<file path="config.mk">
export PLATFORM = asap7
export DESIGN_NAME = seq_launcher
export DESIGN_NICKNAME = d
export VERILOG_FILES = /design/src/rtl/seq_launcher.sv
export SDC_FILE = /design/constraint.sdc
export NUM_CORES = 1
export LEC_CHECK = 0
export BUFFER_PORTS_ARGS = -buffer_cell BUFx2_ASAP7_75t_R
export CORE_MARGIN = 1
export CORE_UTILIZATION = 54
export CORNER = BC
export CTS_CLUSTER_DIAMETER = 20
export DETAILED_ROUTE_END_ITERATION = 8
export PLACE_DENSITY_LB_ADDON = 0.08
export SLEW_MARGIN = 30
export SYNTH_ARGS = -nofsm -noshare
export SYNTH_HDL_FRONTEND = slang
export SYNTH_SLANG_ARGS = --single-unit
</file>
<file path="constraint.sdc">
# times in ps, capacitances in fF
create_clock -name clk -period 315 [get_ports clk]
set_input_delay 63 -clock clk [delete_from_list [all_inputs] [get_ports clk]]
set_output_delay 63 -clock clk [all_outputs]
set_load 1 [all_outputs]
</file>
<file path="src/rtl/seq_launcher.sv">
// seq_launcher: host-side driver for the control-word sequencer.
// Issues a start pulse, paced continue strobes, and watches for ack/end.
module seq_launcher #(
    parameter int STEP_W  = 8,
    parameter int TO_W    = 8,
    parameter int TIMEOUT = 64
) (
    input  logic              clk,
    input  logic              reset,
    input  logic              cmd_valid,
    output logic              cmd_ready,
    input  logic [STEP_W-1:0] cmd_steps,
    input  logic              abort,
    input  logic              step_en,
    input  logic              seq_ready,
    output logic              seq_start,
    output logic              seq_continue,
    output logic              busy,
    output logic              done,
    output logic [1:0]        status,
    output logic [STEP_W-1:0] steps_issued
);

    typedef enum logic [2:0] {
        S_IDLE,
        S_START,
        S_ACK,
        S_RUN,
        S_DRAIN,
        S_DONE
    } state_t;

    localparam logic [1:0] ST_OK    = 2'b00;
    localparam logic [1:0] ST_EARLY = 2'b01;
    localparam logic [1:0] ST_TMO   = 2'b10;
    localparam logic [1:0] ST_ABORT = 2'b11;

    localparam logic [TO_W-1:0] TO_LAST = TO_W'(TIMEOUT - 1);

    state_t            r_state;
    state_t            w_next;
    logic              r_cmd_ready;
    logic              r_start;
    logic              r_cont;
    logic              r_busy;
    logic              r_done;
    logic [1:0]        r_status;
    logic [STEP_W-1:0] r_issued;
    logic [STEP_W-1:0] r_left;
    logic [TO_W-1:0]   r_to_cnt;

    logic              w_accept;
    logic              w_abort;
    logic              w_timeout;
    logic              w_cont_nxt;
    logic [1:0]        w_status_nxt;
    logic [STEP_W-1:0] w_issued_nxt;
    logic [STEP_W-1:0] w_left_nxt;
    logic [TO_W-1:0]   w_to_nxt;

    // abort is meaningless once idle or already finishing the run
    assign w_accept  = (r_state == S_IDLE) && cmd_valid;
    assign w_abort   = abort && (r_state != S_IDLE) && (r_state != S_DONE);
    assign w_timeout = (r_to_cnt == TO_LAST);

    assign cmd_ready    = r_cmd_ready;
    assign seq_start    = r_start;
    assign seq_continue = r_cont;
    assign busy         = r_busy;
    assign done         = r_done;
    assign status       = r_status;
    assign steps_issued = r_issued;

    // state, counters and all outputs are registered here
    always_ff @(posedge clk) begin
        if (reset) begin
            r_state     <= S_IDLE;
            r_cmd_ready <= 1'b1;
            r_start     <= 1'b0;
            r_cont      <= 1'b0;
            r_busy      <= 1'b0;
            r_done      <= 1'b0;
            r_status    <= ST_OK;
            r_issued    <= '0;
            r_left      <= '0;
            r_to_cnt    <= '0;
        end else begin
            r_state     <= w_next;
            r_cmd_ready <= (w_next == S_IDLE);
            r_start     <= (w_next == S_START);
            r_cont      <= w_cont_nxt;
            r_busy      <= (w_next != S_IDLE);
            r_done      <= (w_next == S_DONE);
            r_status    <= w_status_nxt;
            r_issued    <= w_issued_nxt;
            r_left      <= w_left_nxt;
            r_to_cnt    <= w_to_nxt;
        end
    end

    // next-state: abort overrides every other transition
    always_comb begin
        w_next = r_state;
        case (r_state)
            S_IDLE: begin
                if (cmd_valid) w_next = S_START;
            end
            S_START: w_next = S_ACK;
            S_ACK: begin
                if (!seq_ready) begin
                    w_next = (r_left != '0) ? S_RUN : S_DRAIN;
                end else if (w_timeout) begin
                    w_next = S_DONE;
                end
            end
            S_RUN: begin
                if (seq_ready) begin
                    w_next = S_DONE;
                end else if (step_en && (r_left == STEP_W'(1))) begin
                    w_next = S_DRAIN;
                end
            end
            S_DRAIN: begin
                if (seq_ready || w_timeout) w_next = S_DONE;
            end
            S_DONE:  w_next = S_IDLE;
            default: w_next = S_IDLE;
        endcase
        if (w_abort) w_next = S_DONE;
    end

    // next values of the continue strobe, counters and run status
    always_comb begin
        w_status_nxt = r_status;
        w_issued_nxt = r_issued;
        w_left_nxt   = r_left;
        w_to_nxt     = r_to_cnt;
        w_cont_nxt   = (r_state == S_RUN) && step_en
                       && !seq_ready && !w_abort;
        if (w_accept) begin
            w_left_nxt   = cmd_steps;
            w_issued_nxt = '0;
            w_status_nxt = ST_OK;
        end
        if (w_cont_nxt) begin
            w_left_nxt = r_left - 1'b1;
            if (r_issued != '1) w_issued_nxt = r_issued + 1'b1;
        end
        if (w_next != r_state) begin
            w_to_nxt = '0;
        end else if ((r_state == S_ACK || r_state == S_DRAIN)
                     && (r_to_cnt != '1)) begin
            w_to_nxt = r_to_cnt + 1'b1;
        end
        case (r_state)
            S_ACK: begin
                if (seq_ready && w_timeout) w_status_nxt = ST_TMO;
            end
            S_RUN: begin
                if (seq_ready) w_status_nxt = ST_EARLY;
            end
            S_DRAIN: begin
                if (!seq_ready && w_timeout) w_status_nxt = ST_TMO;
            end
            default: ;
        endcase
        if (w_abort) w_status_nxt = ST_ABORT;
    end

endmodule

</file>
== Yosys cells after proc, flatten, opt, wreduce, memory -nomap -nowiden ==
Index checks and enable logic that the tools add are counted.

* Bits in registers: 34
* Bits of input ports: 14
* Word-level logic and storage cells: 66

* Add/subtract/negate cells: 3
* Equality and inequality tests: 12
* Mux-type cells: 20
* Reductions and logical operators: 21

{| class="wikitable"
|+ Operators by type and width
! operator !! count
|-
| two-way mux 8 bit || 5
|-
| two-way mux 3 bit || 8
|-
| adder 8 x 1 -> 8 bit (second input constant) || 2
|-
| inequality test 8 bit (second input constant) || 2
|-
| one-hot mux 3 bit (5 select lines) || 1
|-
| logical AND 1 bit || 10
|-
| two-way mux 2 bit || 5
|-
| equality test 8 x 1 -> 1 bit (second input constant) || 1
|-
| equality test 8 x 6 -> 1 bit (second input constant) || 1
|-
| nonzero test 8 bit || 1
|-
| subtractor 8 x 1 -> 8 bit (second input constant) || 1
|-
| equality test 3 x 1 -> 1 bit (second input constant) || 2
|-
| equality test 3 x 2 -> 1 bit (second input constant) || 2
|-
| equality test 3 bit (second input constant) || 2
|-
| zero test 3 bit || 2
|-
| one-hot mux 2 bit (3 select lines) || 1
|-
| nonzero test 3 bit || 2
|-
| inequality test 3 bit || 1
|-
| inequality test 3 bit (second input constant) || 1
|-
| zero test 1 bit || 2
|-
| logical OR 1 bit || 2
|-
| nonzero test 2 bit || 1
|-
| OR reduction 2 bit || 1
|}

== Logic depth before layout (Yosys ltp) ==
Gate-level depths: netlist (run 1).

* Depth after elaboration: 8
* Depth in mapped cells: 9

== Least setup slack after synthesis (run 1) ==
No wires, ideal clock.

* Kind: input to register
* Start: input port seq_ready
* End: register r_to_cnt[0]
* Library setup time: 15.3 ps
* Arrival: 207.1 ps
* Data required time: 299.7 ps
* Slack: 92.5 ps
* Cell stages on the path: 7
* Cell sequence: BUFx3 INVx1 AND3x1 AO211x2 AND3x1 AND2x2 AND4x1

* Longest elaborated chain between the ends: 6
* Elaborated cells on any way between the ends: 8
* Those cells by class: 1 x eq/ne; 5 x mux; 2 x reduce/logical

{| class="wikitable"
|+ RTL lines
! element !! RTL line !! text
|-
| from (decl) || 15 || <nowiki>input logic seq_ready,</nowiki>
|-
| logical OR 1 bit || 124 || <nowiki>if (seq_ready || w_timeout) w_next = S_DONE;</nowiki>
|-
| two-way mux 3 bit || 124 ||
|-
| one-hot mux 3 bit (5 select lines) * || 104 || <nowiki>case (r_state)</nowiki>
|-
| two-way mux 3 bit * || 129 || <nowiki>if (w_abort) w_next = S_DONE;</nowiki>
|-
| inequality test 3 bit * || 149 || <nowiki>if (w_next != r_state) begin</nowiki>
|-
| OR reduction 2 bit (no source line) * || - ||
|-
| to (signal assigned) || 97 || <nowiki>r_to_cnt <= w_to_nxt;</nowiki>
|-
| to (decl) || 50 || <nowiki>logic [TO_W-1:0] r_to_cnt;</nowiki>
|}

Mark *: on every way between the ends. The rest lies on a longest branch, timed or not.
A chain may end at the register's enable or synchronous reset.

== Final worst setup path (run 1) ==
* Start: register r_state[2]
* End: register r_left[1]

* Longest elaborated chain between the ends: 6
* Elaborated cells on any way between the ends: 13
* Those cells by class: 2 x eq/ne; 1 x mux; 10 x reduce/logical

{| class="wikitable"
|+ RTL lines
! element !! RTL line !! text
|-
| from (decl) || 40 || <nowiki>state_t r_state;</nowiki>
|-
| from (signal assigned) || 88 || <nowiki>r_state <= w_next;</nowiki>
|-
| nonzero test 3 bit || 63 || <nowiki>assign w_abort = abort && (r_state != S_IDLE) && (r_state != S_DONE);</nowiki>
|-
| logical AND 1 bit (2 in a row) || 63 ||
|-
| zero test 1 bit || 139 || <nowiki>&& !seq_ready && !w_abort;</nowiki>
|-
| logical AND 1 bit || 139 ||
|-
| two-way mux 8 bit / nonzero test 2 bit (equally long branches) || - ||
|-
| to (signal assigned) || 96 || <nowiki>r_left <= w_left_nxt;</nowiki>
|-
| to (decl) || 49 || <nowiki>logic [STEP_W-1:0] r_left;</nowiki>
|}

Several ways; a longest one is shown, not always the timed one.

==> impl_metrics.env, run 1 <==
export IMPL_hold_class="input port to register"
export IMPL_cts_made_buffers=5
export IMPL_synth_most_common_cell="DFFHQNx1"
export IMPL_ios=29
export IMPL_track_usage_pct=7.46
export IMPL_port_buffers=28
export IMPL_worstPathRequired_ps=346
export IMPL_crit_path_start_kind="register"
export IMPL_arrival_ps=280
export IMPL_hold_ws_ps=35.9
export IMPL_synth_cells=238
export IMPL_design_core_area_um2=53.5
export IMPL_routed_wl_um=505
export IMPL_final_cells=320
export IMPL_syn_cell_area_um2=29.4
export IMPL_die_w_um=9.38
export IMPL_globalplace_congestion=0.516
export IMPL_fp_dieH_um=9.38
export IMPL_timing_final_crit_share_pct=78.9
export IMPL_grt_max_degree=21
export IMPL_first_pass_iters=3
export IMPL_cts_tree="built"
export IMPL_synth_fp_nets=252
export IMPL_drv_cap=0
export IMPL_cts_setup_buffers=0
export IMPL_clockBufferDepth=2
export IMPL_hold_viol_final=0
export IMPL_p_per_area_nw_per_um2=21600
export IMPL_synth_async_sr_flop_share_pct=0
export IMPL_leakage_nw=20.1
export IMPL_start_util_pct=54.9
export IMPL_syn2layout_area_growth_pct=12.7
export IMPL_drtIter0Drc=46
export IMPL_drtAntennaViolNets=0
export IMPL_critPathMaxFanout=13
export IMPL_setup_viol=0
export IMPL_status="completed"
export IMPL_wl_per_cell_um=1.58
export IMPL_stdcell_area_um2=33.1
export IMPL_fmax_mhz=4020
export IMPL_rows=27
export IMPL_ctsHoldBuffers=0
export IMPL_crit_chain="XNOR2x1 -> AO21x2 -> AND4x1 -> BUFx3 -> AND3x1 -> AO21x1 -> OA21x2"
export IMPL_grt_pass1_wl_um=856
export IMPL_finClkSkew_ps=3.39
export IMPL_finalCriticalPeriod_ps=249
export IMPL_avgSynthCellArea_um2=0.124
export IMPL_max_slew_margin_pct=76.4
export IMPL_place_detailed_hpwl_um=385
export IMPL_die_area_um2=87.9
export IMPL_vdd_drop_max_v=0.00424
export IMPL_worst_slew_pin_transition_ps=75.4
export IMPL_synth_cell_types=36
export IMPL_clkTransAtPathRegs_ps=25
export IMPL_final_layout_size_suffix_gt1_share_pct=28.6
export IMPL_synth_commonest_cells="DFFHQNx1, INVx1, AO21x1"
export IMPL_synth_top_area_share_pct=33.7
export IMPL_cts_repair_resize_count=0
export IMPL_dpl_cell_area_um2=32.2
export IMPL_ys_flop_type="DFFHQNx1"
export IMPL_rsz0062_at_grt="false"
export IMPL_yosys_area_top_type="DFFHQNx1"
export IMPL_cts_max_level=2
export IMPL_cts_root_buf="BUFx2"
export IMPL_num_antenna_cells=0
export IMPL_vias=2180
export IMPL_drc_errors=0
export IMPL_routed_via_density=6.81
export IMPL_finalMaxSlewViolations=0
export IMPL_crit_type="register to register"
export IMPL_synth_area_leaders="DFFHQNx1, AOI21x1, AO21x1, AND4x1, INVx1"
export IMPL_end_kind="register"
export IMPL_layout_nets=279
export IMPL_final_setup_tns_ps=0
export IMPL_synth_yosys_seq_area_share_pct=33.7
export IMPL_grt_pass1_vias=2017
export IMPL_clock_latency_ps=39
export IMPL_cts_sinks=34
export IMPL_ys_ff_latch=34
export IMPL_grt_overflow_total=0
export IMPL_dpl_cell_count=312
export IMPL_crit_path_max_incr_delay_ps=71
export IMPL_yosysWarnings=1
export IMPL_critPathSlowestCell="DFFHQNx1"
flip-flops by register name, summed over array words and instances, names as in the netlist:
signal,cells
cmd_ready,1
busy,1
status,2
steps_issued,8
seq_continue,1
done,1
r_to_cnt,8
r_state,3
r_left,8
seq_start,1
worst paths after layout:
| check | start | end | slack (ps) | depth (start not counted) |
|---|---|---|---|---|
| worst min register to register | r_left[7] | r_left[7] | 48 | 2 |
| worst max register to register | r_state[2] | r_left[1] | 66 | 7 |
| worst min-delay path | cmd_steps[5] | r_left[5] | 36 | 3 |
| worst max-delay path | r_state[2] | r_left[1] | 66 | 7 |
cells in the final DEF (no fill, tap or decap), types with 6 or more instances in the layout:
master	count
OA21x2	10
OR2x2	6
AO32x1	6
AOI21x1	15
AND2x2	6
NAND2x1	9
BUFx2	33
AND3x1	14
OR3x1	12
NOR2x1	16
AO21x1	17
AND4x1	14
DFFHQNx1	34
INVx1	32
critical path, delay by kind of cell (launching register included):
family,cells,cell delay (ps)
XOR/XNOR,1,29
AND/OR/NAND/NOR,2,58
buffers and inverters,1,27
AO/OA/AOI/OAI,3,52
flip-flops,1,71
metrics by stage:
step / power (W) / worst slack, ps / util [%]
3_3_place_gp: 0.000598 / 69.3 / 60.2
4_1_cts: 0.000718 / 67.9 / 61.9
6_report: 0.000716 / 66.5 / 61.9
5_1_grt: 0.000741 / 59.8 / 61.9
3_5_place_dp: 0.000598 / 67.6 / 60.2
2_1_floorplan: 0.000565 / 92.5 / -
report_power, final:
part / total (W) / leakage (nW) / switching [W] / internal, W
sequential: 0.000256 / 5.55 / 0.0000390 / 0.000217
combinational: 0.000335 / 13.8 / 0.000187 / 0.000148
clock: 0.000125 / 0.723 / 0.0000587 / 0.0000659
total: 0.000716 / 20.1 / 0.000285 / 0.000431
routing by layer:
metal | vias to the layer above | wire length [um] | global-route usage (%)
M5 | 0 | 17 | 2.55
M4 | 24 | 28 | 2.35
M1 | 890 | - | -
M3 | 92 | 263 | 15.9
M2 | 1174 | 195 | 15.3
M7 | - | 0 | 0
M6 | 0 | 0 | 0
final cells by class:
class                   instances  area (um2)
fillers                       314        20.4
multi-input cells             160        17.0
flip-flops and latches         34        9.91
repair buffers                 31        2.30
well taps                      54        1.57
inverters                      33        1.46
clock buffers                   7       0.831
clock inverters                 1      0.0729
kinds of logic (layout without fill, tap and decap cells):
group	Yosys count	count (layout)	share of synthesized area, %
buffers and inverters	44	72	8.48
flip-flops	34	34	33.7
AND/OR/NAND/NOR	89	89	28.6
AO/OA/AOI/OAI	64	64	25.3
XOR/XNOR	7	7	3.87
Power figures use the tool's default switching activity.
==> inputs of run 2 (changes only) <==
--- a/config.mk
+++ b/config.mk
@@ -7,7 +7,7 @@
 export LEC_CHECK = 0
 export BUFFER_PORTS_ARGS = -buffer_cell BUFx2_ASAP7_75t_R
 export CORE_MARGIN = 1
-export CORE_UTILIZATION = 54
+export CORE_UTILIZATION = 52
 export CORNER = BC
 export CTS_CLUSTER_DIAMETER = 20
 export DETAILED_ROUTE_END_ITERATION = 8
==> constraint.sdc (replaced) <==
# times in ps, capacitances in fF
create_clock -name clk -period 220 [get_ports clk]
set_input_delay 44 -clock clk [delete_from_list [all_inputs] [get_ports clk]]
set_output_delay 44 -clock clk [all_outputs]
set_load 1 [all_outputs]
==> run 2 against run 1 <==
Worst hold slack got worse by 18 ps. Via count about the same. Combinational power increased by 68%. Die area increased by 3.0%. Clock power increased by 26%. First-iteration DRC count decreased by 2.2%. Maximum frequency increased by 17%. Wire length increased by 5.1%. Power increased by 49%. Global-route usage increased by 0.12 points. Worst setup slack got worse by 59 ps. Sequential share of layout area decreased by 1.5 points. Critical path type unchanged. Largest cell class unchanged.
==> impl_metrics.env, run 2 (same netlist as run 1, synthesis figures left out) <==
export IMPL_dpl_cell_area_um2=34.1
export IMPL_hold_class="input port to register"
export IMPL_layout_nets=300
export IMPL_final_layout_size_suffix_gt1_share_pct=33.8
export IMPL_finClkSkew_ps=3.29
export IMPL_clockBufferDepth=2
export IMPL_finalMaxSlewViolations=0
export IMPL_setup_viol=0
export IMPL_grt_max_degree=21
export IMPL_fillers=329
export IMPL_routed_wl_um=531
export IMPL_wl_per_cell_um=1.56
export IMPL_vias=2181
export IMPL_rows=27
export IMPL_leakage_nw=22.4
export IMPL_grt_pass1_vias=2088
export IMPL_worstPathRequired_ps=251
export IMPL_drtIter0Drc=45
export IMPL_port_buffers=28
export IMPL_clkTransAtPathRegs_ps=24
export IMPL_max_slew_margin_pct=84.1
export IMPL_holdPathStages=3
export IMPL_clock_latency_ps=38
export IMPL_cts_sinks=34
export IMPL_power_frac_clock_pct=14.7
export IMPL_multi_input_area_um2=17.0
export IMPL_crit_type="register to register"
export IMPL_finalCriticalPeriod_ps=213
export IMPL_layout_common_cells="DFFHQNx1, BUFx2, INVx1"
export IMPL_fmax_mhz=4700
export IMPL_r2r_cells=7
export IMPL_timing_final_crit_share_pct=96.8
export IMPL_cts_max_level=2
export IMPL_place_detailed_hpwl_um=418
export IMPL_grt_pass1_wl_um=874
export IMPL_drtAntennaViolNets=0
export IMPL_seqPwrFrac_pct=32.6
export IMPL_grt_overflow_total=0
export IMPL_design_core_area_um2=54.3
export IMPL_switchingPower_w=0.000417
export IMPL_syn2layout_area_growth_pct=18.8
export IMPL_cts_made_buffers=5
export IMPL_cts_setup_buffers=0
export IMPL_rsz0062_at_grt="false"
export IMPL_register_area_um2=9.91
export IMPL_routed_via_density=6.40
export IMPL_crit_path_start_kind="register"
export IMPL_cts_repair_resize_count=0
export IMPL_end_kind="register"
export IMPL_hold_viol_final=0
export IMPL_p_per_area_nw_per_um2=30600
export IMPL_status="completed"
export IMPL_die_w_um=9.52
export IMPL_track_usage_pct=7.59
export IMPL_totalPowerFinal_w=0.00107
export IMPL_vdd_drop_max_v=0.00651
export IMPL_p_int_w=0.000652
export IMPL_stdcell_area_um2=34.9
export IMPL_dpl_cell_count=333
export IMPL_cts_root_buf="BUFx2"
export IMPL_drc_errors=0
export IMPL_arrival_ps=244
export IMPL_first_pass_iters=2
export IMPL_fp_dieH_um=9.52
export IMPL_die_area_um2=90.6
export IMPL_final_cells=341
export IMPL_final_setup_tns_ps=0
export IMPL_p_comb_share_pct=52.7
export IMPL_globalplace_congestion=0.546
export IMPL_drv_cap=0
export IMPL_ios=29
export IMPL_swShare_pct=39.0
export IMPL_cts_tree="built"
export IMPL_ctsHoldBuffers=0
export IMPL_num_antenna_cells=0
export IMPL_critPathMaxFanout=5
export IMPL_worst_slew_pin_transition_ps=50.8
export IMPL_start_util_pct=54.1
==> run 2: cell types whose count changed in the layout (fill, tap and decap cells not counted), sizes merged <==
cell | previous run | this run
BUF | 38 | 60
INV | 34 | 33
==> run 2: final timing paths <==
kind	from	to	slack (ps)
worst max register to register	r_state[0]	r_left[1]	7
worst max-delay path	r_state[0]	r_left[1]	7
worst min-delay path	cmd_steps[5]	r_left[5]	18
worst min register to register	r_left[7]	r_left[7]	46
==> run 2: power by group through the flow <==
stage	registers [W]	logic (W)	clock network [W]
after global routing	0.000351	0.000588	0.000167
final	0.000348	0.000563	0.000157
after detailed placement	0.000358	0.000564	0
after global placement	0.000358	0.000562	0
after CTS	0.000348	0.000565	0.000160
after floorplan	0.000348	0.000462	0
==> run 2: metal layers <==
layer,vias up,routed length [um],track usage (%)
M7,-,0,0
M6,0,0,0
M5,0,12,2.02
M4,17,47,2.99
M3,103,263,15.6
M2,1129,207,16.2
M1,932,-,-
==> run 2: area by class of cell <==
cell class / instances / share of cell area (%)
Tap cell: 54 / 4.51
Clock buffer: 8 / 2.25
Sequential cell: 34 / 28.4
Timing Repair Buffer: 52 / 12.0
Inverter: 33 / 4.18
Multi-Input combinational cell: 160 / 48.6
==> run 2: worst max-delay path, stage by stage (launching register included) <==
cell	delay, ps
DFFHQNx1	54
XNOR2x1	22
AO21x2	20
AND4x1	37
BUFx3	22
AND3x1	21
AO21x1	13
OA21x2	16
==> run 2: per-stage QoR <==
stage          util [%]  hold slack [ps]  setup WS (ps)
2_1_floorplan         -             43.4           8.35
3_3_place_gp       62.8             45.3           7.67
3_5_place_dp       62.8             46.0           5.73
4_1_cts            64.3             17.6           6.69
5_1_grt            64.3             16.7           1.30
6_report           64.3             18.1           7.03
==> inputs of run 3 (changes only) <==
--- a/config.mk
+++ b/config.mk
@@ -7,7 +7,7 @@
 export LEC_CHECK = 0
 export BUFFER_PORTS_ARGS = -buffer_cell BUFx2_ASAP7_75t_R
 export CORE_MARGIN = 1
-export CORE_UTILIZATION = 52
+export CORE_UTILIZATION = 54
 export CORNER = BC
 export CTS_CLUSTER_DIAMETER = 20
 export DETAILED_ROUTE_END_ITERATION = 8
==> constraint.sdc (replaced) <==
# times in ps, capacitances in fF
create_clock -name clk -period 205 [get_ports clk]
set_input_delay 41 -clock clk [delete_from_list [all_inputs] [get_ports clk]]
set_output_delay 41 -clock clk [all_outputs]
set_load 1 [all_outputs]
==> run 3 against run 2 <==
Final cell count rose by 7.6%. Count of clock-buffer cells in the layout fell by 2. Flip-flop and latch count did not move. First-iteration DRC count fell by 44%. Sequential power rose by 6.9%. Clock power fell by 21%. Power rose by 11%. Wire length rose by 4.3%. Worst setup slack got worse by 4.2 ps. Non-clock buffer count rose by 28. Register-to-register slack got worse by 4 ps. Highest routed layer unchanged.
==> impl_metrics.env, run 3 (same netlist as run 1, synthesis figures left out) <==
export IMPL_critPathMaxFanout=6
export IMPL_syn2layout_area_growth_pct=27.6
export IMPL_drtIter0Drc=25
export IMPL_critPathSlowestCell="DFFHQNx2"
export IMPL_grt_overflow_total=0
export IMPL_status="completed"
export IMPL_crit_path_start_kind="register"
export IMPL_wl_per_cell_um=1.51
export IMPL_track_usage_pct=8.12
export IMPL_worstPathRequired_ps=231
export IMPL_fp_dieH_um=9.38
export IMPL_port_buffers=28
export IMPL_cpLargestDelayFamily="flip-flops"
export IMPL_finClkSkew_ps=2.93
export IMPL_path_buf_inv=3
export IMPL_die_w_um=9.38
export IMPL_timing_final_crit_share_pct=98.6
export IMPL_rsz0062_at_grt="true"
export IMPL_layout_nets=328
export IMPL_final_setup_tns_ps=0
export IMPL_setup_viol=0
export IMPL_finalMaxSlewViolations=0
export IMPL_finalCriticalPeriod_ps=202
export IMPL_routed_wl_um=554
export IMPL_start_util_pct=54.9
export IMPL_leakage_nw=26.1
export IMPL_dpl_cell_count=353
export IMPL_end_kind="register"
export IMPL_final_layout_size_suffix_gt1_share_pct=41.5
export IMPL_ios=29
export IMPL_arrival_ps=228
export IMPL_hold_class="input port to register"
export IMPL_drv_cap=0
export IMPL_hold_viol_final=0
export IMPL_place_detailed_hpwl_um=426
export IMPL_drtAntennaViolNets=0
export IMPL_cts_made_buffers=5
export IMPL_final_common_cell="BUFx3"
export IMPL_grt_max_degree=21
export IMPL_p_per_area_nw_per_um2=31600
export IMPL_globalplace_congestion=0.516
export IMPL_vdd_drop_max_v=0.00656
export IMPL_worst_slew_pin_transition_ps=52.6
export IMPL_fmax_mhz=4950
export IMPL_fillers=306
export IMPL_cts_max_level=2
export IMPL_grt_pass1_wl_um=928
export IMPL_design_core_area_um2=53.5
export IMPL_num_antenna_cells=0
export IMPL_cts_tree="built"
export IMPL_crit_type="register to register"
export IMPL_clockBufferDepth=2
export IMPL_rows=27
export IMPL_clkTransAtPathRegs_ps=22
export IMPL_first_pass_iters=2
export IMPL_clock_latency_ps=37
export IMPL_drc_errors=0
export IMPL_die_area_um2=87.9
export IMPL_routed_via_density=6.47
export IMPL_cts_root_buf="BUFx2"
export IMPL_grt_pass1_vias=2240
export IMPL_ctsHoldBuffers=0
export IMPL_totalPowerFinal_w=0.00119
export IMPL_crit_chain="XNOR2x1 -> AO21x2 -> AND4x2 -> BUFx6f -> BUFx3 -> AO32x1 -> INVx1 -> AOI21x1"
export IMPL_max_slew_margin_pct=83.6
export IMPL_final_cells=367
export IMPL_vias=2373
export IMPL_cts_sinks=34
export IMPL_crit_path_max_incr_delay_ps=53
export IMPL_layout_common_cells="BUFx3, BUFx2, DFFHQNx1"
-- run 3: stage by stage --
stage / hold WS (ps) / setup slack [ps] / area (um2) / utilization [%]
6_report: 16.4 / 2.85 / 37.5 / 70.1
3_5_place_dp: 45.5 / -3.48 / 36.0 / 67.3
2_1_floorplan: 43.4 / -2.59 / 29.4 / -
3_3_place_gp: 45.5 / -1.67 / 36.0 / 67.3
4_1_cts: 15.7 / 0.410 / 36.6 / 68.3
5_1_grt: 14.4 / -2.58 / 37.5 / 70.1
-- run 3: layer usage --
| layer | up-vias | routed length, um | GRT usage [%] |
|---|---|---|---|
| M4 | 24 | 32 | 2.49 |
| M6 | 0 | 0 | 0 |
| M1 | 985 | - | - |
| M5 | 0 | 24 | 3.14 |
| M2 | 1276 | 213 | 16.9 |
| M3 | 88 | 283 | 16.9 |
| M7 | - | 0 | 0 |
-- run 3: worst register-to-register path, stage delays in order (launching register included) --
cell and delay [ps]:
DFFHQNx2 53, XNOR2x1 23, AO21x2 20, AND4x2 31, BUFx6f 17, BUFx3 15
AO32x1 17, INVx1 8, AOI21x1 8
-- run 3: report_power, final --
group          switching, W  internal (W)
clock network     0.0000792     0.0000448
logic              0.000345      0.000346
registers         0.0000359      0.000336
-- run 3: worst paths after layout --
kind | from | to | slack, ps | cells after the start
worst max-delay path | r_state[0] | r_left[4] | 3 | 8
worst min-delay path | cmd_steps[2] | r_left[2] | 16 | 3
worst max register to register | r_state[0] | r_left[4] | 3 | 8
worst min register to register | r_left[7] | r_left[7] | 47 | 2
-- run 3: what timing repair did --
action	in CTS	in global routing
gates cloned	0	1
resized for setup	3	5
setup buffers	0	7
setup endpoints to repair	7	17
pin swaps	0	4
-- run 3: cell type report --
cell class / count / area, um2 / share of cell area (%)
inverter: 33 / 1.47 / 3.93
tap: 54 / 1.57 / 4.20
timing repair buffer: 80 / 6.78 / 18.1
sequential: 34 / 9.94 / 26.5
clock buffer: 6 / 0.481 / 1.28
multi-input combinational: 160 / 17.3 / 46.0
